`config.mk`:
```
export PLATFORM = asap7
export DESIGN_NAME = pe_row_sched_flat
export DESIGN_NICKNAME = d
export VERILOG_FILES = /design/src/rtl/conv_pkg.sv /design/src/rtl/pe_row_sched_if.sv /design/src/rtl/pe_tag_pipe.sv /design/src/rtl/pe_row_sched.sv /design/src/flat_wrapper.sv
export SDC_FILE = /design/constraint.sdc
export NUM_CORES = 1
export LEC_CHECK = 0
export BUFFER_PORTS_ARGS = -buffer_cell BUFx3_ASAP7_75t_R
export CAP_MARGIN = 5
export CORE_MARGIN = 1.2
export CORE_UTILIZATION = 35
export CORNER = BC
export CTS_BUF_LIST = BUFx4_ASAP7_75t_R
export DETAILED_ROUTE_END_ITERATION = 8
export GPL_TIMING_DRIVEN = 0
export HOLD_SLACK_MARGIN = 10.0
export SYNTH_ARGS = -nofsm -noshare
export SYNTH_HDL_FRONTEND = slang
export SYNTH_SLANG_ARGS = --single-unit
```
`constraint.sdc`:
```
# times in ps, capacitances in fF
create_clock -name clk -period 305 [get_ports clk]
set_input_delay 76.25 -clock clk [delete_from_list [all_inputs] [get_ports clk]]
set_output_delay 76.25 -clock clk [all_outputs]
set_load 2 [all_outputs]
```
`src/rtl/conv_pkg.sv`:
```
// Shared widths, FSM encoding and beat-tag layout for the 3x3 convolution row scheduler.
package conv_pkg;

  localparam int DATA_W = 8;
  localparam int PSUM_W = 25;
  localparam int ACC_W  = 27;
  localparam int DIM_W  = 8;
  localparam int PE_LAT = 3;

  typedef enum logic [1:0] {
    S_IDLE  = 2'd0,
    S_RUN   = 2'd1,
    S_DRAIN = 2'd2,
    S_DONE  = 2'd3
  } state_t;

  // Identifies which kernel row of which output pixel a PE result belongs to.
  typedef struct packed {
    logic [1:0]       k;
    logic [DIM_W-1:0] ox;
    logic [DIM_W-1:0] oy;
  } beat_tag_t;

  function automatic logic signed [ACC_W-1:0] sext_psum(input logic signed [PSUM_W-1:0] p);
    return {{(ACC_W-PSUM_W){p[PSUM_W-1]}}, p};
  endfunction

endpackage

```
`src/rtl/pe_row_sched_if.sv`:
```
// Control, row-read request and result signals between the scheduler and its environment.
interface pe_row_sched_if;
  import conv_pkg::*;

  logic                     start;
  logic [DIM_W-1:0]         cfg_w;
  logic [DIM_W-1:0]         cfg_h;
  logic                     busy;
  logic                     done;
  logic                     rd_en;
  logic [DIM_W-1:0]         rd_row;
  logic [DIM_W-1:0]         rd_col;
  logic [1:0]               wgt_row_sel;
  logic                     rd_valid;
  logic signed [PSUM_W-1:0] pe_psum;
  logic signed [ACC_W-1:0]  out_data;
  logic                     out_valid;
  logic [DIM_W-1:0]         out_row;
  logic [DIM_W-1:0]         out_col;

  // master: the scheduler, which issues row reads and produces results
  modport master (
    input  start, cfg_w, cfg_h, rd_valid, pe_psum,
    output busy, done, rd_en, rd_row, rd_col, wgt_row_sel,
           out_data, out_valid, out_row, out_col
  );

  // slave: row buffer, PE and pass controller around the scheduler
  modport slave (
    output start, cfg_w, cfg_h, rd_valid, pe_psum,
    input  busy, done, rd_en, rd_row, rd_col, wgt_row_sel,
           out_data, out_valid, out_row, out_col
  );

endinterface

```
`src/rtl/pe_tag_pipe.sv`:
```
// Delay line carrying each accepted beat's tag alongside the PE pipeline.
module pe_tag_pipe
  import conv_pkg::*;
#(
  parameter int PE_LAT = conv_pkg::PE_LAT
) (
  input  logic      clk,
  input  logic      rst_n,
  input  logic      in_valid,
  input  beat_tag_t in_tag,
  output logic      out_valid,
  output beat_tag_t out_tag,
  output logic      empty
);

  logic [PE_LAT-1:0] vld;
  beat_tag_t         tag [PE_LAT];

  // NOTE: sequential state uses non-blocking assignments so every stage shifts from pre-edge values.
  always_ff @(posedge clk or negedge rst_n) begin
    if (!rst_n) begin
      vld <= '0;
    end else begin
      vld[0] <= in_valid;
      for (int i = 1; i < PE_LAT; i++) vld[i] <= vld[i-1];
    end
  end

  // NOTE: tag payload storage is left unreset; it is only ever read when its valid bit is set.
  always_ff @(posedge clk) begin
    tag[0] <= in_tag;
    for (int i = 1; i < PE_LAT; i++) tag[i] <= tag[i-1];
  end

  assign out_valid = vld[PE_LAT-1];
  assign out_tag   = tag[PE_LAT-1];
  assign empty     = ~|vld;

endmodule

```
`src/rtl/pe_row_sched.sv`:
```
// Sequences 3-beat row reads per output pixel for a 3x3 convolution and accumulates PE partial sums.
module pe_row_sched
  import conv_pkg::*;
(
  input  logic          clk,
  input  logic          rst_n,
  pe_row_sched_if.master bus
);

  state_t state, state_nx;

  logic [DIM_W-1:0] ox_last, oy_last;
  logic [DIM_W-1:0] ox, oy;
  logic [1:0]       k;

  logic accept, last_beat, cfg_ok, start_ok;
  logic busy, done, rd_en;

  logic      tag_valid, pipe_empty;
  beat_tag_t tag_out;

  logic signed [ACC_W-1:0] acc, psum_ext;
  logic signed [ACC_W-1:0] out_data;
  logic                    out_valid;
  logic [DIM_W-1:0]        out_row, out_col;

  assign accept    = rd_en && bus.rd_valid;
  assign last_beat = (k == 2'd2) && (ox == ox_last) && (oy == oy_last);
  assign cfg_ok    = (bus.cfg_w >= DIM_W'(3)) && (bus.cfg_h >= DIM_W'(3));
  assign start_ok  = (state == S_IDLE) && bus.start;

  always_ff @(posedge clk or negedge rst_n) begin
    if (!rst_n) state <= S_IDLE;
    else        state <= state_nx;
  end

  // NOTE: every always_comb output gets a default first so no path can infer a latch.
  always_comb begin
    state_nx = state;
    busy     = 1'b0;
    done     = 1'b0;
    rd_en    = 1'b0;
    unique case (state)
      S_IDLE: begin
        if (bus.start) state_nx = cfg_ok ? S_RUN : S_DONE;
      end
      S_RUN: begin
        busy  = 1'b1;
        rd_en = 1'b1;
        if (accept && last_beat) state_nx = S_DRAIN;
      end
      S_DRAIN: begin
        busy = 1'b1;
        // Last tag has left the pipe; its result is on out_data this cycle.
        if (pipe_empty) state_nx = S_DONE;
      end
      S_DONE: begin
        busy     = 1'b1;
        done     = 1'b1;
        state_nx = S_IDLE;
      end
      default: state_nx = S_IDLE;
    endcase
  end

  // Beat counter: k fastest, then ox, then oy; advances only on an accepted beat.
  always_ff @(posedge clk or negedge rst_n) begin
    if (!rst_n) begin
      ox_last <= '0;
      oy_last <= '0;
      ox      <= '0;
      oy      <= '0;
      k       <= '0;
    end else if (start_ok && cfg_ok) begin
      ox_last <= bus.cfg_w - DIM_W'(3);
      oy_last <= bus.cfg_h - DIM_W'(3);
      ox      <= '0;
      oy      <= '0;
      k       <= '0;
    end else if (accept) begin
      if (last_beat) begin
        ox <= '0;
        oy <= '0;
        k  <= '0;
      end else if (k != 2'd2) begin
        k <= k + 2'd1;
      end else begin
        k <= '0;
        if (ox == ox_last) begin
          ox <= '0;
          oy <= oy + DIM_W'(1);
        end else begin
          ox <= ox + DIM_W'(1);
        end
      end
    end
  end

  pe_tag_pipe #(.PE_LAT(PE_LAT)) u_tag_pipe (
    .clk       (clk),
    .rst_n     (rst_n),
    .in_valid  (accept),
    .in_tag    ('{k: k, ox: ox, oy: oy}),
    .out_valid (tag_valid),
    .out_tag   (tag_out),
    .empty     (pipe_empty)
  );

  assign psum_ext = sext_psum(bus.pe_psum);

  // pe_psum is only consumed when a tag emerges, so bubble-cycle garbage never reaches acc.
  always_ff @(posedge clk or negedge rst_n) begin
    if (!rst_n) begin
      acc       <= '0;
      out_data  <= '0;
      out_valid <= 1'b0;
      out_row   <= '0;
      out_col   <= '0;
    end else begin
      out_valid <= 1'b0;
      if (tag_valid) begin
        unique case (tag_out.k)
          2'd0: acc <= psum_ext;
          2'd1: acc <= acc + psum_ext;
          2'd2: begin
            out_data  <= acc + psum_ext;
            out_valid <= 1'b1;
            out_row   <= tag_out.oy;
            out_col   <= tag_out.ox;
          end
          default: ;
        endcase
      end
    end
  end

  assign bus.busy        = busy;
  assign bus.done        = done;
  assign bus.rd_en       = rd_en;
  assign bus.rd_row      = oy + DIM_W'(k);
  assign bus.rd_col      = ox;
  assign bus.wgt_row_sel = k;
  assign bus.out_data    = out_data;
  assign bus.out_valid   = out_valid;
  assign bus.out_row     = out_row;
  assign bus.out_col     = out_col;

endmodule

```
`src/flat_wrapper.sv`:
```
// flat-port wrapper written by rule: the top's interface ports become plain ports
module pe_row_sched_flat import conv_pkg::*;
  (clk, rst_n, bus_start, bus_cfg_w, bus_cfg_h, bus_rd_valid, bus_pe_psum, bus_busy, bus_done, bus_rd_en, bus_rd_row, bus_rd_col, bus_wgt_row_sel, bus_out_data, bus_out_valid, bus_out_row, bus_out_col);
  pe_row_sched_if bus_i ();
  input  logic clk;
  input  logic rst_n;
  input wire logic [$bits(bus_i.start)-1:0] bus_start;
  input wire logic [$bits(bus_i.cfg_w)-1:0] bus_cfg_w;
  input wire logic [$bits(bus_i.cfg_h)-1:0] bus_cfg_h;
  input wire logic [$bits(bus_i.rd_valid)-1:0] bus_rd_valid;
  input wire logic [$bits(bus_i.pe_psum)-1:0] bus_pe_psum;
  output wire logic [$bits(bus_i.busy)-1:0] bus_busy;
  output wire logic [$bits(bus_i.done)-1:0] bus_done;
  output wire logic [$bits(bus_i.rd_en)-1:0] bus_rd_en;
  output wire logic [$bits(bus_i.rd_row)-1:0] bus_rd_row;
  output wire logic [$bits(bus_i.rd_col)-1:0] bus_rd_col;
  output wire logic [$bits(bus_i.wgt_row_sel)-1:0] bus_wgt_row_sel;
  output wire logic [$bits(bus_i.out_data)-1:0] bus_out_data;
  output wire logic [$bits(bus_i.out_valid)-1:0] bus_out_valid;
  output wire logic [$bits(bus_i.out_row)-1:0] bus_out_row;
  output wire logic [$bits(bus_i.out_col)-1:0] bus_out_col;
  assign bus_i.start = bus_start;
  assign bus_i.cfg_w = bus_cfg_w;
  assign bus_i.cfg_h = bus_cfg_h;
  assign bus_i.rd_valid = bus_rd_valid;
  assign bus_i.pe_psum = bus_pe_psum;
  assign bus_busy = bus_i.busy;
  assign bus_done = bus_i.done;
  assign bus_rd_en = bus_i.rd_en;
  assign bus_rd_row = bus_i.rd_row;
  assign bus_rd_col = bus_i.rd_col;
  assign bus_wgt_row_sel = bus_i.wgt_row_sel;
  assign bus_out_data = bus_i.out_data;
  assign bus_out_valid = bus_i.out_valid;
  assign bus_out_row = bus_i.out_row;
  assign bus_out_col = bus_i.out_col;
  pe_row_sched u_core (.clk(clk), .rst_n(rst_n), .bus(bus_i));
endmodule
```
`asap7_excerpts/config.mk`:
```
# Some lines of asap7/config.mk
# A value set with ?= is a default, which the design's own settings replace.
export DONT_USE_CELLS          = *x1p*_ASAP7* *xp*_ASAP7*
export DONT_USE_CELLS          += SDF* ICG*
export PLACE_DENSITY ?= 0.60
export MIN_ROUTING_LAYER       ?= M2
export MIN_CLK_ROUTING_LAYER   ?= M4
export MAX_ROUTING_LAYER       ?= M7
```
`asap7_excerpts/tech.lef`:
```
# Some lines of asap7/lef/asap7_tech_1x_201209.lef
LAYER M1
  TYPE ROUTING ;
  DIRECTION VERTICAL ;
  PITCH 0.036 ;
  WIDTH 0.018 ;
END M1
LAYER M2
  TYPE ROUTING ;
  DIRECTION HORIZONTAL ;
  WIDTH 0.018 ;
  PITCH 0.045 0.036 ;
END M2
LAYER M3
  TYPE ROUTING ;
  DIRECTION VERTICAL ;
  PITCH 0.036 ;
  WIDTH 0.018 ;
END M3
LAYER M4
  TYPE ROUTING ;
  DIRECTION HORIZONTAL ;
  PITCH 0.048 ;
  WIDTH 0.024 ;
END M4
LAYER M5
  TYPE ROUTING ;
  DIRECTION VERTICAL ;
  PITCH 0.048 ;
  WIDTH 0.024 ;
END M5
LAYER M6
  TYPE ROUTING ;
  DIRECTION HORIZONTAL ;
  PITCH 0.064 ;
  WIDTH 0.032 ;
END M6
LAYER M7
  TYPE ROUTING ;
  DIRECTION VERTICAL ;
  PITCH 0.064 ;
  WIDTH 0.032 ;
  TYPE ROUTING ;
  DIRECTION VERTICAL ;
END M7
# Some lines of asap7/lef/asap7sc7p5t_28_R_1x_220121a.lef
SITE asap7sc7p5t
  CLASS CORE ;
  SIZE 0.054 BY 0.270 ;
END asap7sc7p5t
```
`asap7_excerpts/setRC.tcl`:
```
# Some lines of asap7/setRC.tcl
# Resistance in kohm and capacitance in fF, per um of wire. Final timing uses extracted values instead.
set_layer_rc -layer M2 -resistance 4.62311E-02 -capacitance 1.84542E-01
set_layer_rc -layer M3 -resistance 3.63251E-02 -capacitance 1.53955E-01
set_layer_rc -layer M4 -resistance 2.03083E-02 -capacitance 1.89434E-01
set_layer_rc -layer M5 -resistance 1.93005E-02 -capacitance 1.71593E-01
set_layer_rc -layer M6 -resistance 1.18619E-02 -capacitance 1.76146E-01
set_layer_rc -layer M7 -resistance 1.25311E-02 -capacitance 1.47030E-01
set_wire_rc -signal -resistance 3.23151E-02 -capacitance 1.73323E-01
set_wire_rc -clock -resistance 5.13971E-02 -capacitance 1.44549E-01
```
`asap7_excerpts/cells.lib`:
```
/* Excerpt of the cell library that the flow read, with its values unchanged. It holds, for a
   selection of cell families, the type with the most instances after synthesis of run 1. Some cells
   of the worst setup path after synthesis of run 1 are included. Some of that path's arcs have
   their delay table, with only the index points near the path's slews and loads. Of an arc's
   conditions, only those that set its delay on the path are kept. All files have the units and
   conditions of the first. Other cells, attributes and tables are omitted. */
/* asap7/lib/NLDM/asap7sc7p5t_AO_RVT_FF_nldm_211120.lib.gz */
library (asap7sc7p5t_AO_RVT_FF_nldm_211120) {
  delay_model : table_lookup;
  capacitive_load_unit (1,ff);
  leakage_power_unit : "1pW";
  time_unit : "1ps";
  voltage_unit : "1V";
  input_threshold_pct_fall : 50;
  input_threshold_pct_rise : 50;
  nom_temperature : 0;
  nom_voltage : 0.77;
  output_threshold_pct_fall : 50;
  output_threshold_pct_rise : 50;
  slew_lower_threshold_pct_fall : 10;
  slew_lower_threshold_pct_rise : 10;
  slew_upper_threshold_pct_fall : 90;
  slew_upper_threshold_pct_rise : 90;
  operating_conditions (PVT_0P77V_0C) {
    process : 1;
    temperature : 0;
    voltage : 0.77;
  }
  lu_table_template (delay_template_7x7_x1) {
    variable_1 : input_net_transition;
    variable_2 : total_output_net_capacitance;
  }
  cell (AO21x1_ASAP7_75t_R) {
    area : 0.08748;
    leakage_power () {
      value : 82.0151;
    }
    pin (Y) {
      direction : output;
      function : "(A1 * A2) + (B)";
      max_capacitance : 46.08;
    }
    pin (A1) {
      direction : input;
      capacitance : 0.620008;
    }
    pin (A2) {
      direction : input;
      capacitance : 0.634173;
    }
    pin (B) {
      direction : input;
      capacitance : 0.634463;
    }
  }
  cell (AO32x1_ASAP7_75t_R) {
    area : 0.11664;
    pin (Y) {
      direction : output;
      function : "(A1 * A2 * A3) + (B1 * B2)";
      max_capacitance : 46.08;
      timing () {
        related_pin : "B2";
        timing_sense : positive_unate;
        timing_type : combinational;
        when : "(A1 * A2 * !A3 * B1)";
        cell_fall (delay_template_7x7_x1) {
          index_1 ("5, 10");
          index_2 ("1.44, 2.88, 5.76, 11.52");
          values ( \
            "23.4262, 27.5459, 34.786, 48.3803", \
            "24.8512, 28.9608, 36.2063, 49.8099" \
          );
        }
      }
    }
    pin (A1) {
      direction : input;
      capacitance : 0.555933;
    }
    pin (A2) {
      direction : input;
      capacitance : 0.469737;
    }
    pin (A3) {
      direction : input;
      capacitance : 0.517448;
    }
    pin (B1) {
      direction : input;
      capacitance : 0.485909;
    }
    pin (B2) {
      direction : input;
      capacitance : 0.443089;
    }
  }
}
/* asap7/lib/NLDM/asap7sc7p5t_INVBUF_RVT_FF_nldm_220122.lib.gz */
library (asap7sc7p5t_INVBUF_RVT_FF_nldm_211120) {
  lu_table_template (delay_template_7x7_x1) {
    variable_1 : input_net_transition;
    variable_2 : total_output_net_capacitance;
  }
  cell (INVx1_ASAP7_75t_R) {
    area : 0.04374;
    leakage_power () {
      value : 32.6162;
    }
    pin (Y) {
      direction : output;
      function : "!A";
      max_capacitance : 46.08;
      timing () {
        related_pin : "A";
        timing_sense : negative_unate;
        timing_type : combinational;
        cell_fall (delay_template_7x7_x1) {
          index_1 ("40, 80, 160");
          index_2 ("0.72, 1.44, 2.88");
          values ( \
            "9.35102, 13.0167, 18.6943", \
            "11.6061, 16.525, 24.021", \
            "14.0438, 20.6049, 30.6629" \
          );
        }
      }
    }
    pin (A) {
      direction : input;
      capacitance : 0.683716;
    }
  }
}
/* asap7/lib/NLDM/asap7sc7p5t_SIMPLE_RVT_FF_nldm_211120.lib.gz */
library (asap7sc7p5t_SIMPLE_RVT_FF_nldm_250407) {
  lu_table_template (delay_template_7x7) {
    variable_1 : input_net_transition;
    variable_2 : total_output_net_capacitance;
  }
  cell (AND2x2_ASAP7_75t_R) {
    area : 0.08748;
    pin (Y) {
      direction : output;
      function : "(A * B)";
      max_capacitance : 92.16;
      timing () {
        related_pin : "B";
        timing_sense : positive_unate;
        timing_type : combinational;
        cell_fall (delay_template_7x7) {
          index_1 ("5, 10, 20, 40");
          index_2 ("1.44, 2.88");
          values ( \
            "13.9294, 16.1726", \
            "15.5715, 17.8149", \
            "18.7696, 20.9977", \
            "23.5796, 25.9486" \
          );
        }
      }
    }
    pin (A) {
      direction : input;
      capacitance : 0.565527;
    }
    pin (B) {
      direction : input;
      capacitance : 0.577011;
    }
  }
  cell (FAx1_ASAP7_75t_R) {
    area : 0.20412;
    pin (CON) {
      direction : output;
      function : "(!A * !B) + (!A * !CI) + (!B * !CI)";
      max_capacitance : 46.08;
      timing () {
        related_pin : "CI";
        timing_sense : negative_unate;
        timing_type : combinational;
        when : "(!A * B)";
        cell_rise (delay_template_7x7) {
          index_1 ("10, 20");
          index_2 ("2.88, 5.76, 11.52");
          values ( \
            "26.4331, 41.4159, 71.1427", \
            "29.5052, 44.5427, 74.3594" \
          );
        }
      }
    }
    pin (SN) {
      direction : output;
      function : "(A * B * !CI) + (A * !B * CI) + (!A * B * CI) + (!A * !B * !CI)";
      max_capacitance : 46.08;
    }
    pin (A) {
      direction : input;
      capacitance : 2.04328;
    }
    pin (B) {
      direction : input;
      capacitance : 2.24198;
    }
    pin (CI) {
      direction : input;
      capacitance : 1.65129;
    }
  }
  cell (XNOR2x2_ASAP7_75t_R) {
    area : 0.16038;
    pin (Y) {
      direction : output;
      function : "(A * B) + (!A * !B)";
      max_capacitance : 92.16;
      timing () {
        related_pin : "A";
        timing_sense : non_unate;
        timing_type : combinational;
        cell_rise (delay_template_7x7) {
          index_1 ("5, 10, 20, 40");
          index_2 ("1.44, 2.88");
          values ( \
            "20.7353, 23.0027", \
            "21.8907, 24.1635", \
            "23.9129, 26.1828", \
            "26.8231, 29.0927" \
          );
        }
      }
    }
    pin (A) {
      direction : input;
      capacitance : 1.08224;
    }
    pin (B) {
      direction : input;
      capacitance : 1.01434;
    }
  }
}
/* asap7/lib/NLDM/asap7sc7p5t_SEQ_RVT_FF_nldm_220123.lib */
library (asap7sc7p5t_SEQ_RVT_FF_nldm_220123) {
  cell (DFFASRHQNx1_ASAP7_75t_R) {
    area : 0.37908;
    leakage_power () {
      value : 190.671;
    }
    pin (QN) {
      direction : output;
      function : "IQN";
      max_capacitance : 46.08;
    }
    pin (CLK) {
      direction : input;
      capacitance : 0.503152;
    }
    pin (D) {
      direction : input;
      capacitance : 0.623429;
    }
    pin (RESETN) {
      direction : input;
      capacitance : 0.802909;
    }
    pin (SETN) {
      direction : input;
      capacitance : 1.16446;
    }
    ff (IQN,IQNN) {
      clear : "!SETN";
      clocked_on : "CLK";
      next_state : "!D";
      preset : "!RESETN";
    }
  }
}
```
The excerpt's cells in the synthesized netlist of run 1:

Instances and area
* INVx1: count 161, area of all instances 7.042 µm²
* DFFASRHQNx1: count 110, area of all instances 41.699 µm²
* AO21x1: count 80, area of all instances 6.998 µm²
* AND2x2: count 70, area of all instances 6.124 µm²
* XNOR2x2: count 69, area of all instances 11.066 µm²
* AO32x1: count 8, area of all instances 0.933 µm²
* FAx1: count 2, area of all instances 0.408 µm²
* other types (44): count 484, area of all instances 61.950 µm²
* total: count 984, area of all instances 136.221 µm²

Worst setup path after synthesis of run 1, arc by arc:

Ideal clock, no wire load.

* kind: in2reg
* arrival at the input port: 76.2 ps

Arc by arc
* AND2x2: arc B->Y, transitions fall->fall, slew at the input 0.0 ps, load 2.73 fF, arc delay 14.3 ps
* FAx1: arc CI->CON, transitions fall->rise, slew at the input 10.4 ps, load 3.02 fF, arc delay 27.3 ps
* INVx1: arc A->Y, transitions rise->fall, slew at the input 49.3 ps, load 2.26 fF, arc delay 17.3 ps
* MAJx2: arc C->Y, transitions fall->fall, slew at the input 21.7 ps, load 1.62 fF, arc delay 23.9 ps
* AO221x2: arc B2->Y, transitions fall->fall, slew at the input 9.3 ps, load 4.14 fF, arc delay 30.3 ps
* AND2x2: arc B->Y, transitions fall->fall, slew at the input 17.2 ps, load 0.61 fF, arc delay 16.6 ps
* AO21x2: arc A1->Y, transitions fall->fall, slew at the input 5.4 ps, load 2.28 fF, arc delay 19.0 ps
* AO21x2: arc A1->Y, transitions fall->fall, slew at the input 10.2 ps, load 1.99 fF, arc delay 19.9 ps
* AO32x1: arc B2->Y, transitions fall->fall, slew at the input 9.5 ps, load 3.08 fF, arc delay 29.3 ps
* XNOR2x2: arc A->Y, transitions fall->rise, slew at the input 19.7 ps, load 0.63 fF, arc delay 22.6 ps
* AO21x1: arc A2->Y, transitions rise->rise, slew at the input 6.8 ps, load 0.62 fF, arc delay 12.6 ps

* arrival: 309.3 ps
* data required time: 290.3 ps
* setup slack: -19.1 ps

==> qor.yml, run 1 <==
ys.flop_type: "DFFASRHQNx1"
vias: 9396
first_pass_iters: 4
ys_seq_elements: 164
grt_pass1_wl_um: 4490
hold_path.class: "in2async"
setup_slack_ps: -19.3
hold_viol: 0
die_w_um: 22.1
pwr-share-comb_pct: 57.0
worstPathMaxFanout: 4
holdWs_ps: 16.1
ctsHoldBuffers: 0
slew_headroom_pct: 67.8
viasPerCell: 6.75
critPathRequiredTime_ps: 229
nets: 1283
power_frac_clock_pct: 11.6
setup_violations: 3
swShare_pct: 38.6
grt_pass1_vias: 8447
cp-end-kind: "output port"
finalCriticalPeriod_ps: 324
worstPathCellList: "INVx2 > FAx1 > OR3x1 > OR3x1 > NOR2x1 > XNOR2x2 > BUFx3"
core_um2: 382
clock_path_buffers: 2
clock.fmax_ghz: 3.08
outcome: "finished, violations left"
grt-ovfl-total: 0
synth_top_area_cell: "DFFASRHQNx1"
reg2reg_to: "u_core.acc[26]$_DFFE_PN0P_"
synth_area_leaders: "DFFASRHQNx1 31%, DFFHQNx1 12%, XNOR2x2 8.1%, INVx1 5.2%, AO21x1 5.1%"
fin_worst_skew_ps: 5.66
crit_start: "u_core.bus.wgt_row_sel[1]$_DFFE_PN0P_"
syn_to_final_growth_pct: 18.1
r2r-start: "u_core.acc[0]$_DFFE_PN0P_"
path_buf_inv: 2
p_leak_nw: 90.6
rsz0062_at_grt: "true"
cp_data_arrival_time_ps: 248
power_density_nw_per_um2: 28100
cts.sinks: 164
synth_common_cells: "161 x INVx1, 110 x DFFASRHQNx1, 80 x AO21x1, 70 x AND2x2, 69 x XNOR2x2"
slowest_delay_ps: 48
worst_path_max_delay_cell: "DFFASRHQNx1"
avgSynthCellArea_um2: 0.138
routed_wl_um: 2930
fillers: 1922
synthArstFlopShare_pct: 67.1
multi_input_area_um2: 67.9
tritoncts: "done"
die_y_um: 22.1
fin_setup_tns_ps: -46.2
cp_top_family: "simple AND/OR/NAND/NOR gates"
fin_cells: 1393
io_buffers: 101
crit_path_frequent_cell: "OR3x1"
grt_usage_pct: 7.28
maxSlewViolCount: 0
ir_drop_v: 0.00590
power.switching_mw: 1.75
p_int_mw: 2.78
place_ws_ps: -56.6
reg2reg_slack_ps: 2
postRouteAntennaNets: 0
wl_per_cell_um: 2.10
place_hpwl_um: 2280
yosysTopAreaCellShare_pct: 30.6
yosysMostFrequentCell: "INVx1"
dieArea_um2: 490
pin_count: 110
fin_crit_sh_pct: 106
routabilityCongestion: 0.562
grt_max_degree: 47
pwr-share-seq_pct: 31.5
layout-drive-gt1-share_pct: 38.5
critPathKind: "reg2out"
num_rows: 72
synthCells: 984
r2r_cells: 13
drc: 0
regArea_um2: 57.4
numCtsBuffers: 17
failed_checks: "setup timing"
maxCapViolCount: 0
tightest_slew_ps: 103
start_util_pct: 35.6
synth_area_um2: 136
start_kind: "flop"
num_antenna_cells: 0
drtIter0Drc: 216
path_clk_slew_ps: 22
ys_seq_area_share_pct: 42.2
worstSkewPairLatency_ps: 59
ys_warn_count: 2
place_inst: 1340
cts_max_level: 4
cts_root_buf: "BUFx4"
synth_cell_types: 51
[logic make-up after synthesis]
| kind of cell | share of synthesized area (%) |
|---|---|
| adders and majority gates | 1.36 |
| AOI/OAI and AO/OA | 20.6 |
| xor gates and xnor gates | 9.43 |
| DFF | 42.2 |
| other | 0.0321 |
| and+or+nand+nor | 18.3 |
| buffers and inverters | 8.09 |
[flip-flops by register name, indices dropped and copies added (netlist names)]
| name | count |
|---|---|
| u_core.u_tag_pipe.tag | 54 |
| u_core.acc | 27 |
| u_core.bus.out_data | 27 |
| u_core.bus.out_col | 8 |
| u_core.bus.out_row | 8 |
| u_core.bus.rd_col | 8 |
| u_core.ox_last | 8 |
| u_core.oy | 8 |
| u_core.oy_last | 8 |
| u_core.u_tag_pipe.vld | 3 |
| u_core.bus.wgt_row_sel | 2 |
| u_core.state | 2 |
| u_core.bus.out_valid | 1 |
[layout by cell type (no fill, tap or decap), drive strengths merged, types with 4 or more instances in the layout]
| cell | n |
|---|---|
| BUF | 184 |
| INV | 174 |
| DFFASRHQN | 110 |
| TIEHI | 110 |
| AO21 | 85 |
| AND2 | 72 |
| XNOR2 | 70 |
| NAND2 | 61 |
| DFFHQN | 54 |
| OA21 | 45 |
| OR3 | 41 |
| AND3 | 38 |
| NOR2 | 29 |
| OA211 | 26 |
| AOI21 | 21 |
| AO221 | 14 |
| OAI21 | 13 |
| MAJ | 11 |
| XOR2 | 10 |
| OR2 | 10 |
| OA22 | 8 |
| AND4 | 8 |
| AO32 | 8 |
| AO22 | 7 |
| OR4 | 7 |
| AO31 | 4 |
| CKINVDC | 4 |
[layout make-up]
type                       count  share of cell area [%]
timing repair buffer         125                    7.09
buffer                        41                    2.31
clock inverter                14                    1.41
clock buffer                  18                    1.14
inverter                     164                    4.52
tie                          110                    2.99
multi-input combinational    613                    42.2
tap                          144                    2.61
sequential                   164                    35.7
[worst max path at each step]
stage / slack, ps / cells past startpoint / to
6_report: -19 / 7 / bus_rd_row[7]
3_3_place_gp: -56 / 12 / u_core.acc[24]$_DFFE_PN0P_
4_1_cts: -26 / 8 / bus_rd_row[7]
5_1_grt: -32 / 7 / bus_rd_row[7]
2_1_floorplan: -18 / 11 / u_core.bus.out_data[26]$_DFFE_PN0P_
3_5_place_dp: -57 / 12 / u_core.acc[24]$_DFFE_PN0P_
[worst register-to-register path, delay by kind of cell (launching register included)]
kind	cells	stage delay [ps]
AO/OA/AOI/OAI	4	99
adder cells (fa/ha/maj)	2	44
buffers and inverters	3	41
flip-flops	1	49
AND/OR/NAND/NOR	4	58
[routing by layer]
layer | routed length, um | track usage [%] | vias up
M2 | 1260 | 17.6 | 5268
M1 | - | - | 3631
M7 | 0 | 0 | -
M3 | 1380 | 14.0 | 435
M6 | 0 | 0 | 0
M4 | 221 | 2.27 | 62
M5 | 70 | 1.73 | 0
[what timing repair did]
action                     4_1_cts  5_1_grt
gates resized for setup          6        1
setup endpoints to repair       15       10
cloned                           0        0
setup buffers                   11       11
pin swaps                        7       10
[power groups by stage]
stage / Combinational, mW / Sequential, mW / Clock (mW)
6_report: 2.58 / 1.42 / 0.523
4_1_cts: 2.56 / 1.42 / 0.534
3_5_place_dp: 2.51 / 1.46 / 0
3_3_place_gp: 2.50 / 1.46 / 0
2_1_floorplan: 2.05 / 1.43 / 0
5_1_grt: 2.70 / 1.44 / 0.557
[through the flow]
step           power [mW]  utilization, %  instance area, um2
3_5_place_dp         3.97            40.5                 155
4_1_cts              4.52            41.9                 160
6_report             4.53            42.1                 161
5_1_grt              4.69            42.1                 161
2_1_floorplan        3.48               -                 141
3_3_place_gp         3.96            40.3                 154
Power figures use the tool's default switching activity.
==> run 2: changes to the inputs <==
Settings changed: CORE_UTILIZATION 35 to 55, PLACE_DENSITY from default to 0.8.
==> qor.yml, run 2 (synthesis results as in run 1) <==
outcome: "finished, violations left"
failed_checks: "setup timing"
maxCapViolCount: 0  # unchanged
reg2reg_slack_ps: 1  # about the same
clock_path_buffers: 2  # unchanged
drtIter0Drc: 265  # +23%
die_w_um: 18.1  # -18%
die_y_um: 18.1  # -18%
fin_worst_skew_ps: 7.07  # +1.42 ps
num_rows: 57  # -21%
largest_reg_flops: 54  # unchanged
worstPathCellList: "BUFx3 > NOR2x2 > FAx1 > OR3x2 > OR3x1 > NOR2x1 > XNOR2x2 > BUFx6f"
hold_viol: 0  # unchanged
maxSlewViolCount: 0  # unchanged
place_area_um2: 154  # -0.57%
cts_root_buf: "BUFx4"
finalCriticalPeriod_ps: 323  # -1.47 ps
worst_path_max_delay_cell: "DFFASRHQNx1"
cts_max_level: 4  # unchanged
reg_top3: "u_core.u_tag_pipe.tag (54), u_core.acc (27), u_core.bus.out_data (27)"
syn_to_final_growth_pct: 18.6
pwr-share-comb_pct: 55.8  # -1.2 points
grt-ovfl-total: 0  # unchanged
dieArea_um2: 329  # -33%
critPathRequiredTime_ps: 229  # about the same
worstSkewPairLatency_ps: 62  # +2 ps
ir_drop_v: 0.00898  # +52%
numCtsBuffers: 17  # unchanged
critPathKind: "reg2out"
core_um2: 241  # -37%
fin_cells: 1361  # -2.3%
fin_crit_sh_pct: 106  # -0.48 points
tritoncts: "done"
setup_slack_ps: -17.9  # +1.47 ps
start_kind: "flop"
layout_common_cells: "158 x INVx1, 119 x BUFx3, 110 x DFFASRHQNx1, 110 x TIEHIx1, 79 x AO21x1"
hold_path.class: "in2async"
r2r_cells: 12  # -1
final_area_um2: 162  # +0.44%
place_hpwl_um: 2080  # -8.7%
pwr-share-seq_pct: 31.0  # -0.5 points
pin_count: 110  # unchanged
cp_data_arrival_time_ps: 247  # about the same
place_ws_ps: -52.8  # +3.76 ps
num_antenna_cells: 0  # unchanged
cp-end-kind: "output port"
tightest_slew_ps: 124  # +20.6 ps
vias: 9515  # +1.3%
power_density_nw_per_um2: 28400  # +1.0%
wl_per_cell_um: 1.98  # -5.8%
io_buffers: 101  # unchanged
worstPathMaxFanout: 2  # -2
drc: 0  # unchanged
layout-drive-gt1-share_pct: 38.6  # +0.062 points
top_register: "u_core.u_tag_pipe.tag"
p_int_mw: 2.79  # +0.55%
holdWs_ps: 14.3  # -1.75 ps
slowest_delay_ps: 43  # -6 ps
path_clk_slew_ps: 28  # +6 ps
r2r-start: "u_core.acc[0]$_DFFE_PN0P_"
grt_pass1_wl_um: 4300  # -4.2%
swShare_pct: 39.1  # +0.54 points
postRouteAntennaNets: 0  # unchanged
fillers: 1293  # -33%
power.switching_mw: 1.80  # +2.9%
clock.fmax_ghz: 3.10  # +0.46%
cts.sinks: 164  # unchanged
rsz0062_at_grt: "true"
viasPerCell: 6.99  # +3.6%
slew_headroom_pct: 61.4  # -6.4 points
routabilityCongestion: 0.586  # +4.3%
grt_max_degree: 57  # +21%
start_util_pct: 56.5  # +21 points
fin_setup_tns_ps: -56.7  # -10.5 ps
grt_pass1_vias: 8736  # +3.4%
reg2reg_to: "u_core.bus.out_data[26]$_DFFE_PN0P_"
first_pass_iters: 4  # unchanged
p_leak_nw: 91.8  # +1.3%
final_common_cell: "INVx1"
routed_wl_um: 2700  # -7.9%
nets: 1281  # -0.16%
power_frac_clock_pct: 13.2  # +1.6 points
grt_usage_pct: 10.1  # +2.9 points
place_inst: 1310  # -2.2%
setup_violations: 4  # +1
run 2: cell types whose count changed in the layout (fill, tap and decap cells not counted), moves of 2 or more:
cell	delta
BUFx3	-6
BUFx6f	+3
CKINVDCx10	+2
CKINVDCx9p33	+2
INVx2	-3
INVx5	+2
INVx6	-3
INVx8	+2
run 2: layout make-up:
class                      count  area, um2  area share, %
buffer                        42       3.81           2.36
clock buffer                  17       1.74           1.07
clock inverter                15       3.85           2.38
inverter                     164       7.28           4.50
multi-input combinational    613       68.0           42.1
sequential                   164       57.4           35.6
tap                          114       3.32           2.06
tie                          110       4.81           2.98
timing repair buffer         122       11.3           6.99
run 2: worst max-delay path, delay by kind of cell (launching register included):
family / cells / cell delay [ps]
XOR/XNOR: 1 / 26
AND/OR/NAND/NOR: 4 / 71
buffers and inverters: 2 / 30
adder cells (fa/ha/maj): 1 / 16
flip-flops: 1 / 43
run 2: how the worst max path moves through the flow:
stage	endpoint	slack, ps	from	cells past startpoint
2_1_floorplan	u_core.bus.out_data[26]$_DFFE_PN0P_	-18	bus_pe_psum[0]	11
3_3_place_gp	u_core.acc[24]$_DFFE_PN0P_	-49	bus_pe_psum[0]	12
3_5_place_dp	u_core.acc[24]$_DFFE_PN0P_	-53	bus_pe_psum[0]	12
4_1_cts	bus_rd_row[7]	-20	u_core.oy[0]$_DFFE_PN0P_	8
5_1_grt	bus_rd_row[7]	-27	u_core.oy[0]$_DFFE_PN0P_	8
6_report	bus_rd_row[7]	-18	u_core.oy[0]$_DFFE_PN0P_	8
run 2: per-layer routing:
metal	global-route usage, %	wire, um	vias to the layer above
M5	2.65	77	0
M3	20.0	1280	587
M1	-	-	3627
M4	2.60	278	86
M6	0	0	0
M2	24.4	1060	5215
M7	0	0	-
run 2: what timing repair did:
| item | CTS | global route |
|---|---|---|
| endpoints found under the hold margin | 3 | 0 |
| pin swaps | 8 | 15 |
| setup endpoints to repair | 16 | 11 |
| hold buffers | 1 | 0 |
| setup buffers | 11 | 7 |
| gates resized for setup | 8 | 6 |
run 2: stage by stage:
stage               utilization [%]  power (mW)
CTS                            66.7        4.58
floorplan                         -        3.48
finish                         67.0        4.59
detailed placement             63.8        3.94
global route                   67.0        4.74
global placement               63.6        3.92
run 2: power groups by stage:
stage	clock network, mW	logic [mW]	registers [mW]
floorplan	0	2.05	1.43
global placement	0	2.46	1.45
detailed placement	0	2.49	1.46
CTS	0.612	2.54	1.42
global route	0.636	2.66	1.44
finish	0.606	2.56	1.42
